`src/rtl/count_tx_pkg.sv`:
```
// Shared types and constants for the count-to-UART decimal reporter.
package count_tx_pkg;

  typedef enum logic [1:0] {
    IDLE,
    CONVERT,
    ISSUE,
    WAIT_DONE
  } state_t;

  localparam logic [7:0]  ASCII_ZERO  = 8'h30;
  localparam logic [7:0]  ASCII_SPACE = 8'h20;
  localparam logic [7:0]  ASCII_CR    = 8'h0D;
  localparam logic [7:0]  ASCII_LF    = 8'h0A;
  localparam logic [13:0] BCD_MAX     = 14'd9999;
  localparam int          CONV_CYCLES = 14;

endpackage

```
`src/rtl/bin2bcd_seq.sv`:
```
// Iterative shift-add-3 (double-dabble) converter, one bit per clock.
// bcd[3] is thousands, bcd[0] is units.
module bin2bcd_seq
  import count_tx_pkg::*;
(
  input  logic            clk,
  input  logic            reset,
  input  logic            start,
  input  logic [13:0]     bin,
  output logic            done,
  output logic [3:0][3:0] bcd
);

  logic [13:0] shift_q;
  logic [15:0] bcd_q;
  logic [15:0] adj;
  logic [3:0]  iter_q;
  logic        run_q;

  always_comb begin
    adj = bcd_q;
    for (int i = 0; i < 4; i++) begin
      if (bcd_q[4*i +: 4] >= 4'd5) adj[4*i +: 4] = bcd_q[4*i +: 4] + 4'd3;
    end
  end

  // High during the final iteration, so the caller can move on at the same
  // edge that makes bcd final.
  assign done = run_q && (iter_q == 4'(CONV_CYCLES - 1));
  assign bcd  = bcd_q;

  always_ff @(posedge clk or negedge reset) begin
    if (!reset) begin
      shift_q <= '0;
      bcd_q   <= '0;
      iter_q  <= '0;
      run_q   <= 1'b0;
    end else if (start) begin
      shift_q <= bin;
      bcd_q   <= '0;
      iter_q  <= '0;
      run_q   <= 1'b1;
    end else if (run_q) begin
      // NOTE: non-blocking so every register updates from pre-edge values.
      {bcd_q, shift_q} <= {adj, shift_q} << 1;
      iter_q           <= iter_q + 4'd1;
      if (done) run_q  <= 1'b0;
    end
  end

endmodule

```
`src/rtl/count_tx_reporter.sv`:
```
// Snapshots the 14-bit count on a trigger and sends it as four ASCII decimal
// digits (plus optional CR/LF) over the UART TX start/done handshake.
module count_tx_reporter
  import count_tx_pkg::*;
#(
  parameter int SEND_CRLF    = 1,
  parameter int LEADING_ZERO = 1
) (
  input  logic        clk,
  input  logic        reset,
  input  logic        trigger,
  input  logic [13:0] count,
  input  logic        tx_busy,
  input  logic        tx_done,
  output logic        tx_start,
  output logic [7:0]  tx_data,
  output logic        busy
);

  localparam logic [2:0] LAST_IDX = (SEND_CRLF != 0) ? 3'd5 : 3'd3;
  localparam logic       BLANK_EN = (LEADING_ZERO == 0);

  state_t          state_q, state_d;
  logic [2:0]      idx_q, idx_d;
  logic            tx_start_q, tx_start_d;
  logic [7:0]      tx_data_q, tx_data_d;
  logic [7:0]      cur_byte;
  logic [13:0]     sat_count;
  logic            conv_start, conv_done;
  logic [3:0][3:0] digits;
  logic            blank3, blank2, blank1;

  assign sat_count  = (count > BCD_MAX) ? BCD_MAX : count;
  assign conv_start = (state_q == IDLE) && trigger;

  // The converter's digit register is the frozen snapshot of the report.
  bin2bcd_seq u_bin2bcd (
    .clk   (clk),
    .reset (reset),
    .start (conv_start),
    .bin   (sat_count),
    .done  (conv_done),
    .bcd   (digits)
  );

  assign blank3 = BLANK_EN && (digits[3] == 4'd0);
  assign blank2 = blank3 && (digits[2] == 4'd0);
  assign blank1 = blank2 && (digits[1] == 4'd0);

  always_comb begin
    case (idx_q)
      3'd0:    cur_byte = blank3 ? ASCII_SPACE : (ASCII_ZERO | {4'h0, digits[3]});
      3'd1:    cur_byte = blank2 ? ASCII_SPACE : (ASCII_ZERO | {4'h0, digits[2]});
      3'd2:    cur_byte = blank1 ? ASCII_SPACE : (ASCII_ZERO | {4'h0, digits[1]});
      3'd3:    cur_byte = ASCII_ZERO | {4'h0, digits[0]};
      3'd4:    cur_byte = ASCII_CR;
      default: cur_byte = ASCII_LF;
    endcase
  end

  always_comb begin
    // NOTE: defaults first so no path through the case leaves a latch.
    state_d    = state_q;
    idx_d      = idx_q;
    tx_start_d = 1'b0;
    tx_data_d  = tx_data_q;
    case (state_q)
      IDLE: begin
        if (trigger) begin
          idx_d   = '0;
          state_d = CONVERT;
        end
      end
      CONVERT: begin
        if (conv_done) state_d = ISSUE;
      end
      ISSUE: begin
        if (!tx_busy) begin
          tx_start_d = 1'b1;
          tx_data_d  = cur_byte;
          state_d    = WAIT_DONE;
        end
      end
      WAIT_DONE: begin
        if (tx_done) begin
          if (idx_q == LAST_IDX) begin
            state_d = IDLE;
          end else begin
            idx_d   = idx_q + 3'd1;
            state_d = ISSUE;
          end
        end
      end
      default: state_d = IDLE;
    endcase
  end

  always_ff @(posedge clk or negedge reset) begin
    if (!reset) begin
      state_q    <= IDLE;
      idx_q      <= '0;
      tx_start_q <= 1'b0;
      tx_data_q  <= 8'h00;
    end else begin
      state_q    <= state_d;
      idx_q      <= idx_d;
      tx_start_q <= tx_start_d;
      tx_data_q  <= tx_data_d;
    end
  end

  assign tx_start = tx_start_q;
  assign tx_data  = tx_data_q;
  assign busy     = (state_q != IDLE);

endmodule
```
`config.mk`:
```
export PLATFORM = asap7
export DESIGN_NAME = count_tx_reporter
export DESIGN_NICKNAME = d
export VERILOG_FILES = /design/src/rtl/count_tx_pkg.sv /design/src/rtl/bin2bcd_seq.sv /design/src/rtl/count_tx_reporter.sv
export SDC_FILE = /design/constraint.sdc
export NUM_CORES = 1
export LEC_CHECK = 0
export BUFFER_PORTS_ARGS = -buffer_cell BUFx2_ASAP7_75t_R
export CAP_MARGIN = 20
export CORE_ASPECT_RATIO = 1.4
export CORE_MARGIN = 0.5
export CORE_UTILIZATION = 54
export CORNER = BC
export CTS_CLUSTER_DIAMETER = 40
export CTS_CLUSTER_SIZE = 30
export DETAILED_ROUTE_END_ITERATION = 12
export PLACE_DENSITY_LB_ADDON = 0.1
export SYNTH_ARGS = -nofsm -noshare
export SYNTH_HDL_FRONTEND = slang
export SYNTH_SLANG_ARGS = --single-unit
```
`constraint.sdc`:
```
# times in ps, capacitances in fF
create_clock -name clk -period 170 [get_ports clk]
set_clock_uncertainty 5 [all_clocks]
set_input_delay 17 -clock clk [delete_from_list [all_inputs] [get_ports clk]]
set_output_delay 17 -clock clk [all_outputs]
set_load 5 [all_outputs]
```
==> results of run 1 <==
==> cells in the mapped netlist (all sizes together) (7+ instances only) <==
master     count
OAI22          9
NAND2         21
OR3            7
AND2          14
NOR2          14
AO21          30
INV           29
BUF           27
OA21          12
DFFASRHQN     46
OR2            7
AND3          13
OA211         14
==> timing repair <==
item	CTS	global route
endpoints found under the setup margin	9	9
resized for setup	2	3
pin swaps	0	1
cloned	0	1
hold buffers	31	0
hold endpoints to repair	39	0
setup buffers	1	1
==> cell families (layout without fill, tap and decap cells) <==
group,after synthesis,count (layout),synth area share (%)
AOI/OAI and AO/OA,96,96,26.9
and+or+nand+nor,88,88,19.4
buffers and inverters,56,117,9.00
DFF,46,46,42.5
xor gates and xnor gates,5,5,1.96
other,2,48,0.213
==> registers in the layout, indices dropped and copies added (netlist names) <==
register and count:
tx_start 1, u_bin2bcd.shift_q 14, tx_data 5, u_bin2bcd.iter_q 4, state_q 2, idx_q 3
u_bin2bcd.run_q 1, u_bin2bcd.bcd 16
==> worst paths after layout <==
path,start,endpoint,slack (ps)
min,count[11],u_bin2bcd.shift_q[11]$_DFFE_PN0P_,3
max reg2reg,state_q[0]$_DFFE_PN0P_,tx_data[0]$_DFFE_PN0P_,4
min reg2reg,u_bin2bcd.shift_q[3]$_DFFE_PN0P_,u_bin2bcd.shift_q[3]$_DFFE_PN0P_,34
max,state_q[0]$_DFFE_PN0P_,tx_data[0]$_DFFE_PN0P_,4
max in group asynchronous,reset,idx_q[0]$_DFFE_PN0P_,126
min in group asynchronous,reset,u_bin2bcd.shift_q[7]$_DFFE_PN0P_,4
==> per-layer routing <==
layer	up-vias	part of all wire, %	wire length (um)	GRT usage [%]
M5	0	3.2	25	3.71
M6	0	0	0	0
M7	-	0	0	0
M4	22	5.6	43	2.20
M2	1688	33	258	22.2
M3	128	58	444	24.6
M1	1178	-	-	-
==> power by group through the flow <==
stage               combinational, mW  clock, mW  sequential [mW]
finish                           1.47      0.249            0.891
global route                     1.53      0.261            0.906
CTS                              1.45      0.251            0.891
global placement                 1.41          0            0.905
detailed placement               1.42          0            0.909
floorplan                        1.32          0            0.815
==> worst max-delay path: cells and delay by family, from the launching register on <==
kind,cells,cell delay (ps)
AOI/OAI and AO/OA,2,35
buffers and inverters,3,32
DFF,1,46
and+or+nand+nor,1,35
==> stage by stage <==
step	util (%)	hold WS (ps)	cell area (um^2)
3_3_place_gp	63.0	25.8	47.2
3_5_place_dp	63.0	25.9	47.2
4_1_cts	67.3	0.318	50.4
2_1_floorplan	-	-4.90	43.0
5_1_grt	67.8	0.428	50.7
6_report	67.8	2.87	50.7
==> cell type report <==
cell class / count / area (um^2)
inverters: 29 / 1.44
fillers: 427 / 24.1
clock buffers: 7 / 0.831
well taps: 76 / 2.22
tie cells: 48 / 2.10
flip-flops and latches: 46 / 17.4
multi-input cells: 189 / 19.9
repair buffers: 81 / 6.77
==> flow_metrics.env, run 1 <==
export IMPL_hold_class="input pin to flop"
export IMPL_vias=3016
export IMPL_fin_setup_tns_ps=0
export IMPL_grt_pass1_wl_mm=1.28
export IMPL_rows=38
export IMPL_slew_headroom_pct=79.1
export IMPL_cts_root_buf="BUFx2"
export IMPL_clock_latency_ps=41
export IMPL_yosys_warnings=1
export IMPL_die_x_um=8.36
export IMPL_dp_slack_ps=1.27
export IMPL_power_density_mw_per_mm2=51500
export IMPL_worst_slew_pin_slew_ps=66.9
export IMPL_yosysTopAreaCell="DFFASRHQNx1"
export IMPL_cts_buffers=5
export IMPL_max_freq_mhz=6030
export IMPL_path_max_fanout=6
export IMPL_syn_area_um2=41.0
export IMPL_power_leakage_nw=24.9
export IMPL_clkSinkCount=46
export IMPL_clk_path_buf_depth=2
export IMPL_min_period_ps=166
export IMPL_wl_um=771
export IMPL_grt_overflow_total=0
export IMPL_status="finished clean"
export IMPL_ys_types=36
export IMPL_final_cell_mix="63 x BUFx2, 46 x DFFASRHQNx1, 46 x TIEHIx1"
export IMPL_place_congestion=0.545
export IMPL_slew_viol_final=0
export IMPL_switching_share_pct=39.8
export IMPL_final_common_cell="BUFx2"
export IMPL_cp_cell_sequence="BUFx6f -> INVx5 -> OR3x2 -> INVx8 -> OA211x2 -> AO221x2"
export IMPL_diodes=0
export IMPL_fin_cells=476
export IMPL_initial_utilization_pct=54.8
export IMPL_cpMaxStageDelayCell="DFFASRHQNx1"
export IMPL_cp_slowest_stage_delay_ps=46
export IMPL_routed_via_density=6.34
export IMPL_drtAntennaViolNets=0
export IMPL_io_pins=29
export IMPL_power_switching_mw=1.04
export IMPL_finalSetupViolCount=0
export IMPL_syn2layout_area_growth_pct=23.8
export IMPL_comb_power_share_pct=56.3
export IMPL_die_area_um2=94.5
export IMPL_avgSynthCellArea_um2=0.140
export IMPL_netlist_top_cells_area="DFFASRHQNx1 43%, AO21x1 6.2%, NAND2x1 4.5%"
export IMPL_worstSetupPathType="flop to flop"
export IMPL_grt_pass1_vias=2861
export IMPL_cap_violations=0
export IMPL_power_total_mw=2.61
export IMPL_path_clk_slew_ps=30
export IMPL_r2r_cells=6
export IMPL_finalWorstSetupSlack_ps=4.27
export IMPL_grt_usage_pct=10.8
export IMPL_wl_per_cell_um=1.62
export IMPL_p_seq_share_pct=34.1
export IMPL_ys_flop_type="DFFASRHQNx1"
export IMPL_htree_levels=2
export IMPL_crit_arrival_ps=190
export IMPL_timing_final_hold_violations=0
export IMPL_dpl_cell_count=435
export IMPL_drtIter0Drc=56
export IMPL_syn_instance_count=293
export IMPL_clockPowerShare_pct=9.5
export IMPL_fin_nets=419
export IMPL_whs_path_depth=4
export IMPL_cts_tree="done"
export IMPL_async_reset_ff_share_pct=100
export IMPL_drt_first_pass_iters=4
export IMPL_grt_max_degree=38
export IMPL_rsz0062_at_grt="no"
export IMPL_synth_top_area_share_pct=42.5
export IMPL_synth_seq_cells=46
export IMPL_drive_gt1_share_pct=37.5
export IMPL_power_internal_mw=1.57
export IMPL_die_height_um=11.3
export IMPL_ir_drop_uv=11600
export IMPL_drc=0
export IMPL_post_route_period_util_pct=97.5
export IMPL_synth_seq_area_share_pct=42.5
export IMPL_cp_end_kind="flop"
export IMPL_crit_path_start_kind="flop"
export IMPL_coreArea_um2=74.8
export IMPL_crit_required_ps=194
export IMPL_numPortBuffers=26
export IMPL_dp_hpwl_um=540
Power figures use the tool's default switching activity.
==> run 2: changes to the inputs <==
--- a/config.mk
+++ b/config.mk
@@ -5,11 +5,12 @@
 export SDC_FILE = /design/constraint.sdc
 export NUM_CORES = 1
 export LEC_CHECK = 0
+export ABC_AREA = 1
 export BUFFER_PORTS_ARGS = -buffer_cell BUFx2_ASAP7_75t_R
 export CAP_MARGIN = 20
 export CORE_ASPECT_RATIO = 1.4
 export CORE_MARGIN = 0.5
-export CORE_UTILIZATION = 54
+export CORE_UTILIZATION = 55
 export CORNER = BC
 export CTS_CLUSTER_DIAMETER = 40
 export CTS_CLUSTER_SIZE = 30
==> run 2 against run 1 <==
Against the previous run: the flow now finishes with violations (setup timing); maximum frequency down 5.1%; cell area increased by 15%; register-to-register slack got worse by 9 ps; sequential share of layout area is 4.4 points lower; die area up 9.1%; flip-flop and latch count stayed put; non-clock buffer count up 20; global-route usage shrank 0.31 points; via count is 8.5% higher; wire length increased by 6.2%; critical path type unchanged; highest routed layer unchanged.
==> flow_metrics.env, run 2 <==
export IMPL_status="finished, violations left"
export IMPL_violations="setup timing"
export IMPL_reg2reg_to="u_bin2bcd.bcd[3]$_DFFE_PN0P_"
export IMPL_grt_pass1_wl_mm=1.38
export IMPL_max_freq_mhz=5720
export IMPL_drt_first_pass_iters=2
export IMPL_grt_overflow_total=0
export IMPL_multi_input_comb_area_um2=25.1
export IMPL_power_switching_mw=0.167
export IMPL_slew_viol_final=0
export IMPL_die_height_um=11.8
export IMPL_min_period_ps=175
export IMPL_fin_setup_tns_ps=-35.5
export IMPL_cp_cell_sequence="AND2x4 -> BUFx6f -> NAND2x2 -> NAND2x2 -> BUFx6f -> OAI22x1"
export IMPL_drc=0
export IMPL_top_usage_layer="M3"
export IMPL_routed_via_density=5.85
export IMPL_path_max_fanout=8
export IMPL_drtIter0Drc=21
export IMPL_cts_tree="done"
export IMPL_crit_required_ps=192
export IMPL_ff_latch_area_um2=17.4
export IMPL_post_route_period_util_pct=103
export IMPL_initial_utilization_pct=56.9
export IMPL_hold_class="input pin to async pin"
export IMPL_synth_commonest_cells="51 x INVx1, 46 x DFFASRHQNx1, 46 x NAND2x1"
export IMPL_fin_cells=559
export IMPL_worstSetupPathType="flop to flop"
export IMPL_n_fill_cell=458
export IMPL_crit_path_start_kind="flop"
export IMPL_r2r_cells=6
export IMPL_rows=39
export IMPL_dpl_cell_count=508
export IMPL_grt_pass1_vias=3269
export IMPL_finalWorstSetupSlack_ps=-4.72
export IMPL_worst_slew_pin_slew_ps=57.6
export IMPL_grt_use_m3_pct=25.7
export IMPL_rr_startpoint="state_q[0]$_DFFE_PN0P_"
export IMPL_power_leakage_nw=33.5
export IMPL_ys_flop_type="DFFASRHQNx1"
export IMPL_diodes=0
export IMPL_ys_types=31
export IMPL_cpMaxStageDelayCell="DFFASRHQNx1"
export IMPL_ir_drop_uv=3810
export IMPL_wl_um=819
export IMPL_yosysMostFrequentCell="INVx1"
export IMPL_async_reset_ff_share_pct=100
export IMPL_die_area_um2=103
export IMPL_htree_levels=2
export IMPL_largest_register_ffs=16
export IMPL_wl_per_cell_um=1.47
export IMPL_finalSetupViolCount=13
export IMPL_drtAntennaViolNets=0
export IMPL_p_seq_share_pct=47.7
export IMPL_die_x_um=8.73
export IMPL_switching_share_pct=33.8
export IMPL_syn_area_um2=46.0
export IMPL_clock_latency_ps=41
export IMPL_grtUsagem2_pct=20.1
export IMPL_clk_path_buf_depth=2
export IMPL_slew_headroom_pct=82.0
export IMPL_final_cell_mix="66 x BUFx2, 50 x INVx1, 46 x DFFASRHQNx1, 46 x TIEHIx1, 43 x NAND2x1"
export IMPL_vias=3272
export IMPL_place_congestion=0.545
export IMPL_coreArea_um2=80.7
export IMPL_cap_violations=0
export IMPL_final_common_cell="BUFx2"
export IMPL_syn2layout_area_growth_pct=26.5
export IMPL_crit_arrival_ps=197
export IMPL_syn_instance_count=342
export IMPL_power_internal_mw=0.328
export IMPL_fin_area_um2=58.1
export IMPL_netlist_top_cells_area="DFFASRHQNx1 38%, OAI21x1 8.9%, NAND2x1 8.8%"
export IMPL_drive_gt1_share_pct=29.1
export IMPL_grt_util_m4_pct=2.07
export IMPL_utilization_pct=72.0
export IMPL_cp_slowest_stage_delay_ps=53
export IMPL_numPortBuffers=26
export IMPL_cts_buffers=5
export IMPL_clkSinkCount=46
export IMPL_rsz0062_at_grt="yes"
export IMPL_synth_seq_cells=46
export IMPL_avgSynthCellArea_um2=0.134
export IMPL_post_dp_cell_area_um2=53.6
export IMPL_dp_hpwl_um=604
export IMPL_grt_max_degree=31
export IMPL_synth_top_area_share_pct=37.9
export IMPL_power_density_mw_per_mm2=8530
export IMPL_critPathLaunch="state_q[0]$_DFFE_PN0P_"
export IMPL_cp_end_kind="flop"
export IMPL_path_clk_slew_ps=29
export IMPL_io_pins=29
export IMPL_comb_power_share_pct=13.5
export IMPL_yosys_warnings=1
export IMPL_clockPowerShare_pct=38.8
export IMPL_yosysTopAreaCell="DFFASRHQNx1"
export IMPL_cts_root_buf="BUFx2"
export IMPL_synth_seq_area_share_pct=37.9
export IMPL_timing_final_hold_violations=0
export IMPL_grt_usage_pct=10.5
export IMPL_fin_nets=501
export IMPL_reg2reg_setup_slack_ps=-5
==> run 2: worst max path at each step <==
stage / endpoint
detailed placement: tx_data[2]$_DFFE_PN0P_
CTS: busy
global placement: tx_data[1]$_DFFE_PN0P_
floorplan: u_bin2bcd.shift_q[10]$_DFFE_PN0P_
finish: u_bin2bcd.bcd[3]$_DFFE_PN0P_
global route: u_bin2bcd.bcd[3]$_DFFE_PN0P_
==> run 2: metal layers <==
metal	vias to the layer above	share of wire, %	wire length [um]
M1	1332	-	-
M6	0	0	0
M4	20	4.8	39
M7	-	0	0
M5	0	2.0	16
M2	1800	34	277
M3	120	59	485
==> run 2: what timing repair did <==
item | CTS | global route
endpoints found under the hold margin | 30 | 0
hold buffers | 36 | 0
gates cloned | 0 | 0
setup buffers | 1 | 9
resized for setup | 3 | 11
pin swaps | 5 | 16
setup endpoints to repair | 1 | 21
==> run 2: final cells by class <==
| cell class | count | area share (%) |
|---|---|---|
| flip-flops and latches | 46 | 30.0 |
| well taps | 78 | 3.91 |
| multi-input cells | 229 | 43.1 |
| tie cells | 48 | 3.61 |
| clock buffers | 6 | 0.928 |
| repair buffers | 101 | 14.6 |
| inverters | 51 | 3.86 |
==> run 2: logic make-up after synthesis <==
logic type | count (synthesis) | synth area share [%]
buf+inv | 65 | 8.40
xor+xnor | 6 | 2.09
simple gates | 134 | 28.4
flops | 46 | 37.9
other cells | 2 | 0.190
compound gates | 89 | 23.0
==> run 2: worst max-delay path: cells and delay by family (launching register included) <==
family / cells / cell delay [ps]
flops: 1 / 53
simple gates: 3 / 58
buf+inv: 2 / 31
compound gates: 1 / 10
==> run 2: power by group through the flow <==
stage	Clock (mW)	Sequential (mW)	Combinational, mW
2_1_floorplan	0	0.245	0.0265
3_3_place_gp	0	0.245	0.0485
3_5_place_dp	0	0.245	0.0489
4_1_cts	0.195	0.237	0.0654
5_1_grt	0.204	0.237	0.0707
6_report	0.192	0.237	0.0668
==> run 2: metrics by stage <==
step,setup WS (ps),hold slack [ps],power [mW]
3_3_place_gp,7.03,18.8,0.293
5_1_grt,-7.90,2.16,0.511
3_5_place_dp,5.12,19.3,0.294
6_report,-4.72,2.20,0.496
4_1_cts,-6.16,2.85,0.497
2_1_floorplan,-3.60,-4.90,0.271
==> run 3: changes to the inputs <==
--- a/config.mk
+++ b/config.mk
@@ -16,6 +16,7 @@
 export CTS_CLUSTER_SIZE = 30
 export DETAILED_ROUTE_END_ITERATION = 12
 export PLACE_DENSITY_LB_ADDON = 0.1
+export SKIP_CTS_REPAIR_TIMING = 1
 export SYNTH_ARGS = -nofsm -noshare
 export SYNTH_HDL_FRONTEND = slang
 export SYNTH_SLANG_ARGS = --single-unit
==> run 3 against run 2 <==
Against the previous run: the run now ends clean; register-to-register slack gained 5 ps; power grew 0.12%; maximum frequency grew 2.9%; sequential share of layout area grew 0.37 points; setup slack gained 4.9 ps; cell count shrank 1.3%; utilization shrank 0.87 points; clock power is essentially flat; wire length shrank 0.85%; critical path depth shrank 2; global-route usage shrank 0.58 points; critical path type is now flop to primary output; largest cell class unchanged; highest routed layer unchanged.
==> flow_metrics.env, run 3 (synthesis results as in run 2) <==
export IMPL_status="finished clean"
export IMPL_htree_levels=2
export IMPL_reg2reg_setup_slack_ps=0.7
export IMPL_fin_setup_tns_ps=0
export IMPL_finalSetupViolCount=0
export IMPL_dp_hpwl_um=604
export IMPL_die_x_um=8.73
export IMPL_place_congestion=0.545
export IMPL_timing_final_hold_violations=0
export IMPL_crit_path_start_kind="flop"
export IMPL_syn2layout_area_growth_pct=24.9
export IMPL_drt_first_pass_iters=2
export IMPL_final_cell_mix="61 x BUFx2, 49 x INVx1, 46 x DFFASRHQNx1, 46 x TIEHIx1, 45 x NAND2x1"
export IMPL_cts_tree="done"
export IMPL_clk_path_buf_depth=2
export IMPL_cap_violations=0
export IMPL_fin_nets=494
export IMPL_clock_latency_ps=41
export IMPL_cts_root_buf="BUFx2"
export IMPL_routed_top_layer="M5"
export IMPL_drtIter0Drc=26
export IMPL_vias=3267
export IMPL_fin_cells=552
export IMPL_r2r_cells=7
export IMPL_drtAntennaViolNets=0
export IMPL_dpl_cell_count=508
export IMPL_clkSinkCount=46
export IMPL_power_leakage_nw=32.7
export IMPL_worst_slew_pin_slew_ps=57.9
export IMPL_min_period_ps=170
export IMPL_crit_required_ps=148
export IMPL_m4WireLength_um=45
export IMPL_rows=39
export IMPL_die_area_um2=103
export IMPL_diodes=0
export IMPL_die_height_um=11.8
export IMPL_cts_buffers=5
export IMPL_grt_pass1_wl_mm=1.31
export IMPL_worstSetupPathType="flop to primary output"
export IMPL_slew_headroom_pct=81.9
export IMPL_cp_end_kind="primary output"
export IMPL_post_dp_cell_area_um2=53.6
export IMPL_routed_via_density=5.92
export IMPL_crit_arrival_ps=148
export IMPL_wl_per_cell_um=1.47
export IMPL_wl_um=812
export IMPL_final_common_cell="BUFx2"
export IMPL_max_freq_mhz=5890
export IMPL_initial_utilization_pct=56.9
export IMPL_fin_area_um2=57.4
export IMPL_slew_viol_final=0
export IMPL_coreArea_um2=80.7
export IMPL_io_pins=29
export IMPL_reg2reg_to="idx_q[0]$_DFFE_PN0P_"
export IMPL_power_total_mw=0.496
export IMPL_post_route_period_util_pct=99.9
export IMPL_rsz0062_at_grt="yes"
export IMPL_drive_gt1_share_pct=27.8
export IMPL_ir_drop_uv=3820
export IMPL_drc=0
export IMPL_grt_usage_pct=9.95
export IMPL_numPortBuffers=26
export IMPL_hold_class="input pin to async pin"
export IMPL_grt_overflow_total=0
export IMPL_path_clk_slew_ps=29
export IMPL_largest_register_ffs=16
export IMPL_power_density_mw_per_mm2=8640
export IMPL_grt_pass1_vias=3097
export IMPL_grt_max_degree=31
export IMPL_wl_m3_um=481
export IMPL_path_max_fanout=4
export IMPL_rr_startpoint="state_q[0]$_DFFE_PN0P_"
export IMPL_wl_m2_um=268
[run 3: stage by stage]
step,setup WS [ps],util [%],hold WS [ps]
floorplan,-3.60,-,-4.90
global placement,7.03,66.3,18.8
detailed placement,5.12,66.3,19.3
CTS,-13.7,67.0,-27.8
global route,-6.04,71.1,1.86
finish,0.139,71.1,2.27
[run 3: worst max-delay path, cell delays in order, from the launching register on]
cell and delay (ps):
DFFASRHQNx1 52, AND2x4 20, BUFx6f 13, INVx2 6
BUFx6f 13
[run 3: cell type report]
type	count	area, um^2
Timing Repair Buffer	94	7.87
Inverter	51	2.26
Fill cell	461	23.3
Tie cell	48	2.10
Sequential cell	46	17.4
Multi-Input combinational cell	229	24.9
Tap cell	78	2.27
Clock buffer	6	0.539
[run 3: worst max path at each step]
stage                                        end  cells after the start  slack, ps                   start
2_1_floorplan  u_bin2bcd.shift_q[10]$_DFFE_PN0P_                      6         -4  state_q[1]$_DFFE_PN0P_
3_3_place_gp              tx_data[1]$_DFFE_PN0P_                      6          7  state_q[1]$_DFFE_PN0P_
3_5_place_dp              tx_data[2]$_DFFE_PN0P_                      7          5  state_q[1]$_DFFE_PN0P_
4_1_cts                                     busy                      4        -14  state_q[0]$_DFFE_PN0P_
5_1_grt                                     busy                      4         -6  state_q[1]$_DFFE_PN0P_
6_report                                    busy                      4        0.1  state_q[0]$_DFFE_PN0P_
[run 3: report_power, final]
part           total (mW)  switching, mW  internal, mW
logic              0.0662         0.0415        0.0247
clock network       0.194          0.127        0.0666
registers           0.237              0         0.237
total               0.496          0.168         0.328
[run 3: routing by layer]
layer	vias to the layer above	track usage, %
M7	-	0
M6	0	0
M5	0	2.61
M4	22	2.11
M3	129	23.9
M2	1798	19.4
M1	1318	-
